`src/rtl/rr_request_agent.sv`:
```
// Requester-side agent for the round-robin arbiter: counts pending events per client,
// holds requests until served, and turns valid grants into one-hot acks.
// Optional per-client watchdog compiled in with `define RR_REQ_WATCHDOG_EN.
module rr_request_agent #(
  parameter int N       = 8,
  parameter int CNT_W   = 4,
  parameter int TIMEOUT = 64
) (
  input  logic                 clk,
  input  logic                 reset_b,
  input  logic [N-1:0]         evt_valid,
  output logic [N-1:0]         evt_ready,
  output logic [N-1:0]         request,
  input  logic                 grant,
  input  logic [$clog2(N)-1:0] grant_id,
  output logic [N-1:0]         gnt_ack,
  output logic                 busy,
  output logic                 err_spurious,
  input  logic                 err_clear,
  output logic [N-1:0]         timeout
);

  localparam int ID_W = $clog2(N);
  localparam logic [CNT_W-1:0] CNT_MAX = '1;
  localparam logic [CNT_W-1:0] CNT_ONE = CNT_W'(1);

  if ((N < 2) || ((N & (N - 1)) != 0)) begin : g_bad_n
    $error("rr_request_agent: N must be a power of 2 and at least 2");
  end
  if (TIMEOUT < 1) begin : g_bad_timeout
    $error("rr_request_agent: TIMEOUT must be at least 1");
  end

  logic [N-1:0][CNT_W-1:0] pend_q, pend_d;
  logic [N-1:0]            gnt_ack_q, gnt_ack_d;
  logic                    err_spurious_q, err_spurious_d;

  logic [N-1:0] gv;       // grant that actually retires an event this cycle
  logic [N-1:0] acc;      // event accepted this cycle
  logic [N-1:0] nz;       // client has at least one pending event
  logic         spurious;

  // NOTE: every combinational output gets a default before the loop, so no path
  // leaves a signal unassigned and no latch is inferred.
  always_comb begin
    gv        = '0;
    acc       = '0;
    nz        = '0;
    evt_ready = '0;
    request   = '0;
    pend_d    = pend_q;
    for (int i = 0; i < N; i++) begin
      nz[i]        = (pend_q[i] != '0);
      evt_ready[i] = (pend_q[i] != CNT_MAX);
      acc[i]       = evt_valid[i] & evt_ready[i];
      gv[i]        = grant & (grant_id == ID_W'(i)) & nz[i];
      if (acc[i] && !gv[i]) begin
        pend_d[i] = pend_q[i] + CNT_ONE;
      end else if (gv[i] && !acc[i]) begin
        pend_d[i] = pend_q[i] - CNT_ONE;
      end
      // Hide the event being retired right now so the arbiter cannot grant it twice.
      request[i] = gv[i] ? (pend_q[i] > CNT_ONE) : nz[i];
    end
  end

  always_comb begin
    spurious       = grant & ~nz[grant_id];
    err_spurious_d = spurious | (err_spurious_q & ~err_clear);
    gnt_ack_d      = gv;
  end

  // NOTE: state updates use non-blocking assignments so every flop samples the
  // pre-edge values regardless of statement order. Reset is asynchronous and clears
  // all counters, which deliberately discards any outstanding events.
  always_ff @(posedge clk or negedge reset_b) begin
    if (!reset_b) begin
      pend_q         <= '0;
      gnt_ack_q      <= '0;
      err_spurious_q <= 1'b0;
    end else begin
      pend_q         <= pend_d;
      gnt_ack_q      <= gnt_ack_d;
      err_spurious_q <= err_spurious_d;
    end
  end

  assign busy         = |nz;
  assign gnt_ack      = gnt_ack_q;
  assign err_spurious = err_spurious_q;

`ifdef RR_REQ_WATCHDOG_EN
  localparam int AGE_W = $clog2(TIMEOUT) + 1;
  localparam logic [AGE_W-1:0] AGE_MAX = AGE_W'(TIMEOUT);

  logic [N-1:0][AGE_W-1:0] age_q, age_d;
  logic [N-1:0]            timeout_q, timeout_d;

  // Age counts cycles a client has waited without being served; it restarts on
  // every retire and whenever the client goes idle.
  always_comb begin
    age_d     = '0;
    timeout_d = '0;
    for (int i = 0; i < N; i++) begin
      if (nz[i] && !gv[i]) begin
        age_d[i] = (age_q[i] == AGE_MAX) ? AGE_MAX : age_q[i] + AGE_W'(1);
      end
      timeout_d[i] = (age_d[i] == AGE_MAX) | (timeout_q[i] & ~err_clear);
    end
  end

  always_ff @(posedge clk or negedge reset_b) begin
    if (!reset_b) begin
      age_q     <= '0;
      timeout_q <= '0;
    end else begin
      age_q     <= age_d;
      timeout_q <= timeout_d;
    end
  end

  assign timeout = timeout_q;
`else
  assign timeout = '0;
`endif

endmodule
```
`config.mk`:
```
export PLATFORM = asap7
export DESIGN_NAME = rr_request_agent
export DESIGN_NICKNAME = d
export VERILOG_FILES = /design/src/rtl/rr_request_agent.sv
export SDC_FILE = /design/constraint.sdc
export NUM_CORES = 1
export LEC_CHECK = 0
export ABC_AREA = 1
export BUFFER_PORTS_ARGS = -buffer_cell BUFx4_ASAP7_75t_R
export CAP_MARGIN = 20
export CORE_AREA = 1 1 11 11.2
export CORNER = BC
export CTS_CLUSTER_SIZE = 14
export DETAILED_ROUTE_END_ITERATION = 8
export DIE_AREA = 0 0 12 12.2
export GPL_TIMING_DRIVEN = 1
export PLACE_DENSITY = 0.81
export SLEW_MARGIN = 30
export SYNTH_ARGS = -nofsm -noshare
export SYNTH_HDL_FRONTEND = slang
export SYNTH_SLANG_ARGS = --single-unit
export TNS_END_PERCENT = 100
```
`constraint.sdc`:
```
# times in ps, capacitances in fF
create_clock -name clk -period 610 [get_ports clk]
set_clock_uncertainty 10 [all_clocks]
set_input_delay 30.5 -clock clk [delete_from_list [all_inputs] [get_ports clk]]
set_output_delay 30.5 -clock clk [all_outputs]
set_load 2 [all_outputs]
```
Yosys cells after proc, flatten, opt, wreduce, memory -nomap -nowiden
Index checks and enable logic that the tools add are counted.

storage, ports and cells
  output and inout port bits = 34
  flip-flop bits (word level) = 41
  word-level logic and storage cells = 155
  bits of input ports = 15

operators by class
  equality and inequality tests = 15
  reduce and logical (&&, ||, !) cells = 50
  magnitude comparators = 9
  $add $sub $neg = 16
  multiplexer cells = 26
  bitwise logic cells = 29

operators by type and width
  cell                 number
  $mux 4               16
  $add 4x1->4 const B  8
  $gt 4x1->1 const B   8
  $ne 4x4->1 const B   8
  $reduce_bool 4->1    8
  $sub 4x1->4 const B  8
  $and 1x1->1          26
  $logic_and 1x1->1    16
  $logic_not 1->1      16
  $reduce_bool 2->1    8
  $eq 3x3->1 const B   4
  $mux 1               9
  $reduce_or 8->1      1
  $eq 3x2->1 const B   2
  $lt 3x4->1 const B   1
  $bmux 1 s3           1
  $eq 3x1->1 const B   1
  $logic_not 3->1      1
  $not 1->1            2
  $or 1x1->1           1

Depth between registers and ports, before layout
Gate-level depths: netlist (run 1).

  word-level depth = 6
  depth in mapped cells = 9
  depth with buffers taken out = 8

Least setup slack after synthesis (run 1)
OpenSTA, ideal clock, no wires.

  kind = register -> register
  start = register pend_q[6] (netlist name)
  end = register pend_q[5] (netlist name)
  path buffers = 0
  data arrival time = 173.7 ps
  clock period less this slack = 198.6 ps
  cell stages (with the launch flop) = 9
  setup time = 14.8 ps
  data required time = 585.2 ps
  setup slack = 411.4 ps
  cells stage by stage = DFFASRHQNx1 NAND2x2 INVx1 NAND2x1 NAND2x2 NAND2x2 NAND2x2 OR2x2 NAND2x2

on the way
  word-level cells in the longest chain between the ends = 5
  elaborated cells on any way between the ends = 10
  those cells by class = eq/ne: 1; mux: 1; bitwise: 2; reduce/logical: 6

RTL lines
  item                                                                 line    text
  from (decl)                                                          34      logic [N-1:0][CNT_W-1:0] pend_q, pend_d;
  from (signal assigned)                                               82      pend_q <= pend_d;
  $ne 4x4->1 / $reduce_bool 4->1 (equally long branches)               54, 53
  $and 1x1->1 (on tied branches)                                       55, 56
  $logic_not 1->1 (on tied branches)                                   59, 57
  $logic_and 1x1->1 (on tied branches)                                 59, 57
  $reduce_bool 2->1 (no source line) / $mux 4 (equally long branches)  -

Parallel ways exist; a longest one is shown, timed or not.
A chain may end at the register's enable or synchronous reset.

Worst setup path in the final report (run 1)
  start = register pend_q[12] (netlist name)
  end = output request[3]

on the way
  word-level cells in the longest chain between the ends = 3
  elaborated cells on any way between the ends = 4
  those cells by class = order compare: 1; mux: 1; bitwise: 1; reduce/logical: 1

RTL lines
  item                    line  text
  $reduce_bool 4->1       53    nz[i] = (pend_q[i] != '0);
  $and 1x1->1             56    gv[i] = grant & (grant_id == ID_W'(i)) & nz[i];
  named net gnt_ack_d[3]  35    logic [N-1:0] gnt_ack_q, gnt_ack_d;
  $mux 1                  63    request[i] = gv[i] ? (pend_q[i] > CNT_ONE) : nz[i];
  to (decl)               13    output logic [N-1:0] request,

The timed path passes the listed nets, and every way through them passes these cells.

==> metrics.txt, run 1 <==
Clock Tree Buf Depth=2; dpl cell area=63.9 sq um; most common cell after layout, fill and taps aside=NAND2x1; TritonCTS buffer count=5; clk root buf=BUFx2; Crit-path slowest cell=DFFASRHQNx1; wire length on M3=457 um; Critical Path Start Type=register; number of synthesis warnings=1; WS Path Type=reg2out; most frequent cells in the layout=NAND2x1, INVx1, NOR2x1; area leader, netlist=DFFASRHQNx1; Net Sw Frac=0.512; DRT Pass-1 Iters=3; vias per cell=6.02; vias in the first global route=3524; min-delay worst type=in2reg; Comb power frac=0.595; crit path DAT=250 ps; setup slack, reg-to-reg=390 ps; power share of the sequential group=0.335; VDD IR max=3640 uV; Ant. Diodes=0; Post-Syn Area=57.9 sq um; per-cell routed wire length=1.46 um; Final #Nets=552; clock latency on the worst-skew pair=40 ps; clock network fraction of total power=0.071; Fin Setup TNS=0 ps; final hold vios=0; crit path cell chain=NAND2x1 > NOR2x1 > NOR2x2 > NOR2x1 > OR4x1 > BUFx4; syn_area_per_cell=0.125 sq um; PortBufs=40; grt ovf=0; measured slew at the worst slew-check pin=76.6 ps; Seq cells post-synth=41; switching power=0.365 mW; Rel. slew slack=0.761; max incr delay on CP=75 ps; final wirelength=893 um; Max Fclk=3.45 GHz; PD cells=11000 mW/mm^2; total number of vias=3683; Synth area leaders=DFFASRHQNx1, NAND2x1, NOR2x1; first-pass GRT wire length=1550 um; Final min period=290 ps; DIE HEIGHT=12.2 um; Final Setup Violations=0; clk sinks=41; FP Rows=37; status=finished, final reports clean; routed wl M4=63 um; routability cong.=0.514; effective utilization at floorplan=0.584; post-synthesis sequential area ratio=0.268; DRT M2 WL=343 um; Max Cap Violations=0; critical path peak fanout=9; Synth Instances=465; top-level I/O count=49; RSZ-0062 raised after global routing=no; Final Cell Area=64.7 sq um; worst hold margin=10.7 ps; Total Routing Usage GR=0.0789; fraction of final layout cells sized beyond drive strength 1=0.249; DRC viols=0; fin. max-slew vios=0; Post-DRT Antenna Nets=0; largest net degree at the start of global routing=42; Synth top area share=0.268; Critical Path End Type=output pin; 1st-iter DRT viols=34; Internal Dissipation=0.349 mW; leakage power total=37.7 nW; clock slew at the register clock pins of the worst setup and hold paths=28 ps; die area=146 sq um; area of the core=99.3 sq um; CP required=570 ps; area grow syn2layout=11.7%; Yosys cell types=34; CP most frequent cell=NOR2x1; die span in x=12 um; post-DP HPWL=751 um; TritonCTS clock tree=done; Tcrit/Tclk final=0.476; htree depth=2
==> power groups by stage <==
stage	clock, mW	sequential (mW)	combinational [mW]
CTS	0.0512	0.240	0.426
detailed placement	0	0.243	0.425
global route	0.0543	0.245	0.446
finish	0.0504	0.239	0.425
global placement	0	0.242	0.420
floorplan	0	0.194	0.450
==> synth_stat cells, drive strengths merged <==
master     count
INV           70
NOR3           8
XOR2          16
BUF           25
AOI21         19
AO21           6
NOR2          67
NAND3         23
AO22           1
AOI22          2
AND5           1
DFFASRHQN     41
TIEHI          1
OAI21         30
AND4           2
AND2          11
TIELO          1
OR4            1
NAND2        115
OR2            9
XNOR2          1
AND3           8
OA21           1
OAI22          6
==> worst paths after layout <==
kind	from	end	cells after the start
max	pend_q[12]	request[3]	6
min in group asynchronous	reset_b	pend_q[18]	3
max reg2reg	pend_q[12]	pend_q[15]	7
min reg2reg	pend_q[3]	pend_q[3]	1
max in group asynchronous	reset_b	gnt_ack[1]	3
min	evt_valid[5]	pend_q[22]	5
==> worst max-delay path: cells and delay by family, from the launching register on <==
| family | cells | cell delay [ps] |
|---|---|---|
| buf+inv | 1 | 20 |
| flops | 1 | 75 |
| simple gates | 5 | 112 |
==> sequential cells by signal (all words and copies together), names as in the netlist <==
signal        count
pend_q           32
gnt_ack           8
err_spurious      1
==> cell type report <==
type	instances	area, sq um
fillers	542	34.5
inverters	70	3.24
well taps	74	2.16
clock buffers	8	0.583
repair buffers	43	4.30
multi-input cells	327	36.8
tie cells	49	2.14
flip-flops and latches	41	15.5
==> layer usage <==
metal	GRT usage	vias to the layer above	part of all wire
M5	0.0225	0	0.031
M4	0.0203	34	0.071
M2	0.179	2000	0.38
M1	-	1506	-
M6	0	0	0
M3	0.163	143	0.51
M7	0	-	0
==> cell families (layout without fill, tap and decap cells) <==
| group | count (synthesis) | in the layout | synth area share |
|---|---|---|---|
| AND/OR/NAND/NOR | 245 | 245 | 0.454 |
| AO/OA/AOI/OAI | 65 | 65 | 0.132 |
| other | 2 | 49 | 0.00151 |
| XOR/XNOR | 17 | 17 | 0.0483 |
| buffers and inverters | 95 | 121 | 0.0956 |
| flip-flops | 41 | 41 | 0.268 |
==> per-stage QoR <==
stage / utilization / power (mW) / std cells / setup slack [ps]
3_3_place_gp: 0.644 / 0.662 / 601 / 372
6_report: 0.652 / 0.714 / 612 / 320
3_5_place_dp: 0.644 / 0.668 / 601 / 368
2_1_floorplan: - / 0.644 / 512 / 411
4_1_cts: 0.651 / 0.718 / 610 / 319
5_1_grt: 0.652 / 0.745 / 612 / 308
==> repair_timing <==
| action | 4_1_cts | 5_1_grt |
|---|---|---|
| hold buffers | 1 | 2 |
| gates resized for setup | 0 | 0 |
| setup buffers | 0 | 0 |
| endpoints found under the hold margin | 41 | 2 |
(Power assumes the default switching activity.)
==> inputs of run 2 (changes only) <==
==> constraint.sdc (replaced) <==
# times in ps, capacitances in fF
create_clock -name clk -period 300 [get_ports clk]
set_clock_uncertainty 10 [all_clocks]
set_input_delay 15 -clock clk [delete_from_list [all_inputs] [get_ports clk]]
set_output_delay 15 -clock clk [all_outputs]
set_load 2 [all_outputs]
==> metrics.txt, run 2 (synthesized netlist as in run 1, its figures left out) <==
vias per cell=5.96; first-pass GRT wire length=1610 um; most common cell after layout, fill and taps aside=NAND2x1; fraction of final layout cells sized beyond drive strength 1=0.263; Final Cell Area=65.8 sq um; 1st-iter DRT viols=51; PD cells=22800 mW/mm^2; PortBufs=40; post-DP HPWL=765 um; dpl cell area=63.9 sq um; Internal Dissipation=0.752 mW; TritonCTS clock tree=done; WS Path Type=reg2out; Fin Setup TNS=0 ps; Top reg by flops=pend_q; RSZ-0062 raised after global routing=no; per-cell routed wire length=1.47 um; worst hold margin=5.50 ps; Post-DRT Antenna Nets=0; Ant. Diodes=0; Total Routing Usage GR=0.0806; final hold vios=0; cell count after placement=601; Tcrit/Tclk final=0.923; Max Fclk=3.61 GHz; most frequent cells in the layout=NAND2x1, INVx1, NOR2x1; Max Cap Violations=0; hold depth=4; clock network fraction of total power=0.096; clk root buf=BUFx2; max FFs per register=32; clk sinks=41; VDD IR max=6300 uV; area of the core=99.3 sq um; area grow syn2layout=13.6%; effective utilization at floorplan=0.584; Net Sw Frac=0.499; FP Rows=37; top-level I/O count=49; Final min period=277 ps; CP required=275 ps; power share of the sequential group=0.325; # Post-CTS Setup Buffers=0; critical path peak fanout=9; switching power=0.749 mW; vias in the first global route=3661; DRC viols=0; leakage power total=38.6 nW; crit path DAT=252 ps; largest net degree at the start of global routing=42; TritonCTS buffer count=5; total number of vias=3705; Critical Path Start Type=register; grt ovf=0; die area=146 sq um; Final Core Density=0.663; status=finished, final reports clean; Critical Path End Type=output pin; Rel. slew slack=0.567; DIE HEIGHT=12.2 um; DRT Pass-1 Iters=3; Non-Filler Instances=622; Clock Tree Buf Depth=2; measured slew at the worst slew-check pin=139 ps; clock slew at the register clock pins of the worst setup and hold paths=28 ps; cells on worst reg2reg path=7; fin. max-slew vios=0; Final #Nets=562; die span in x=12 um; Final Setup Violations=0; htree depth=2; routability cong.=0.539; final wirelength=917 um; clock latency on the worst-skew pair=40 ps; min-delay worst type=in2reg; Comb power frac=0.579
run 2: changes by cell type in the layout (fill, tap and decap cells not counted):
cell and delta:
BUFx8 +2, BUFx12 +1, BUFx2 +7
run 2: metrics by stage:
stage	setup WS, ps	power, mW
after CTS	23.4	1.51
final	23.0	1.50
after floorplan	101	1.31
after global placement	76.4	1.35
after global routing	11.7	1.56
after detailed placement	73.1	1.36
run 2: final timing paths:
check	to	slack [ps]	startpoint
max in group asynchronous	pend_q[15]	237	reset_b
worst max-delay path	request[3]	23	pend_q[12]
min in group asynchronous	pend_q[18]	12	reset_b
worst max register to register	pend_q[15]	80	pend_q[12]
worst min-delay path	gnt_ack[1]	5	grant_id[2]
worst min register to register	pend_q[3]	36	pend_q[3]
run 2: layout make-up:
type	instances	area, sq um
flip-flops and latches	41	15.5
clock buffers	8	0.948
inverters	70	3.24
tie cells	49	2.14
multi-input cells	327	36.8
fillers	531	33.4
well taps	74	2.16
repair buffers	53	5.03
run 2: power by group through the flow:
stage | Combinational (mW) | Clock (mW) | Sequential, mW
CTS | 0.873 | 0.146 | 0.489
global route | 0.912 | 0.152 | 0.498
detailed placement | 0.865 | 0 | 0.494
floorplan | 0.915 | 0 | 0.395
global placement | 0.854 | 0 | 0.492
finish | 0.869 | 0.144 | 0.488
run 2: timing repair:
action                                  in CTS  in global routing
hold endpoints to repair                    55                  0
gates resized for setup                      0                  0
endpoints found under the setup margin       0                  0
hold buffers                                13                  0
run 2: worst max-delay path, stage by stage (launching register included):
cell,delay (ps)
DFFASRHQNx1,75
NAND2x1,32
NOR2x1,21
NOR2x2,19
NOR2x1,14
OR4x1,28
BUFx4,20
run 2: metal layers:
layer | share of wire | vias to the layer above | routed length, um | GRT usage
M1 | - | 1527 | - | -
M2 | 0.38 | 2011 | 350 | 0.180
M3 | 0.52 | 137 | 477 | 0.171
M4 | 0.067 | 30 | 61 | 0.0206
M5 | 0.029 | 0 | 27 | 0.0200
M6 | 0 | 0 | 0 | 0
M7 | 0 | - | 0 | 0
==> inputs of run 3 (changes only) <==
--- a/config.mk
+++ b/config.mk
@@ -10,6 +10,7 @@
 export CAP_MARGIN = 20
 export CORE_AREA = 1 1 11 11.2
 export CORNER = BC
+export CTS_BUF_LIST = BUFx4_ASAP7_75t_R
 export CTS_CLUSTER_SIZE = 14
 export DETAILED_ROUTE_END_ITERATION = 8
 export DIE_AREA = 0 0 12 12.2
==> metrics.txt, run 3 (synthesized netlist as in run 1, its figures left out) <==
Setup crit end=request[3]; min-delay worst type=in2reg; worst flop-to-flop path endpoint=pend_q[15]; per-cell routed wire length=1.48 um; clk sinks=41; DIE HEIGHT=12.2 um; vias in the first global route=3661; VDD IR max=5760 uV; routability cong.=0.539; clk root buf=BUFx4; first-pass GRT wire length=1610 um; Critical Path Start Type=register; Post-DRT Antenna Nets=0; total number of vias=3722; DRC viols=0; PortBufs=40; status=finished, final reports clean; Final min period=277 ps; crit path DAT=252 ps; effective utilization at floorplan=0.584; max incr delay on CP=73 ps; dpl ws=73.1 ps; # hold bufs at CTS=13; Critical Path End Type=output pin; worst reg2reg path startpoint=pend_q[12]; clock latency on the worst-skew pair=43 ps; routed wl M4=57 um; crit path cell chain=NAND2x1 > NOR2x1 > NOR2x2 > NOR2x1 > OR4x1 > BUFx4; Top reg by flops=pend_q; Top Metal Used=M5; CP Launch Point=pend_q[12]; most common cell after layout, fill and taps aside=NAND2x1; Final Setup Violations=0; FP Rows=37; most frequent cells in the layout=NAND2x1, INVx1, NOR2x1; wire length on M3=482 um; fin. max-slew vios=0; Ant. Diodes=0; Rel. slew slack=0.567; Setup WS post-layout=23.1 ps; DRT M2 WL=351 um; hold_sp=grant_id[2]; WS Path Type=reg2out; post-DP HPWL=765 um; area of the core=99.3 sq um; overall power=1.47 mW; max FFs per register=32; Crit-path slowest cell=DFFASRHQNx1; die span in x=12 um; final wirelength=919 um; DRT Pass-1 Iters=3; leakage power total=38.3 nW; grt ovf=0; RSZ-0062 raised after global routing=no; # resized after CTS=0; Total Routing Usage GR=0.0809; TritonCTS buffer count=5; CP required=275 ps; area grow syn2layout=13.2%; final hold vios=0; clock slew at the register clock pins of the worst setup and hold paths=18 ps; TritonCTS clock tree=done; largest net degree at the start of global routing=42; CP most frequent cell=NOR2x1; Max Fclk=3.61 GHz; die area=146 sq um; Clock Tree Buf Depth=2; # Post-CTS Setup Buffers=0; fraction of final layout cells sized beyond drive strength 1=0.263; Tcrit/Tclk final=0.923; Max Cap Violations=0; critical path peak fanout=9; Fin Setup TNS=0 ps; top-level I/O count=49; 1st-iter DRT viols=65; cells on worst reg2reg path=7; setup slack, reg-to-reg=81 ps; vias per cell=5.98; Final #Nets=562; htree depth=2; measured slew at the worst slew-check pin=139 ps; PD cells=22500 mW/mm^2
## run 3: power breakdown
part           total [mW]  internal, mW  switching [mW]
clock network       0.115        0.0434          0.0715
logic               0.869         0.366           0.503
registers           0.488         0.311           0.177
total                1.47         0.721           0.751
## run 3: area by class of cell
type                            instances  area [sq um]
Clock buffer                            5         0.510
Clock inverter                          3         0.175
Fill cell                             528          33.7
Inverter                               70          3.24
Multi-Input combinational cell        327          36.8
Sequential cell                        41          15.5
Tap cell                               74          2.16
Tie cell                               49          2.14
Timing Repair Buffer                   53          5.03
## run 3: worst min path at each step
stage                         to  slack, ps  depth (start not counted)
floorplan           err_spurious        -12                          0
global placement      pend_q[19]         22                          1
detailed placement    pend_q[18]         22                          1
CTS                   gnt_ack[1]          5                          4
global route          gnt_ack[1]          5                          4
finish                gnt_ack[1]          6                          4
## run 3: layer usage
| metal | vias up | track usage |
|---|---|---|
| M1 | 1527 | - |
| M2 | 2026 | 0.179 |
| M3 | 138 | 0.173 |
| M4 | 31 | 0.0206 |
| M5 | 0 | 0.0208 |
| M6 | 0 | 0 |
| M7 | - | 0 |
## run 3: per-stage QoR
step                hold WS [ps]  cells  cell area (sq um)  utilization
floorplan                  -11.9    512               60.0            -
CTS                         4.78    622               65.6        0.661
finish                      5.65    622               65.6        0.661
global route                4.67    622               65.6        0.661
detailed placement          21.8    601               63.9        0.644
global placement            21.8    601               63.9        0.644
## run 3: critical path, delay by kind of cell (launching register included)
kind	cells	cell delay, ps
AND/OR/NAND/NOR	5	113
flip-flops	1	73
buffers and inverters	1	20
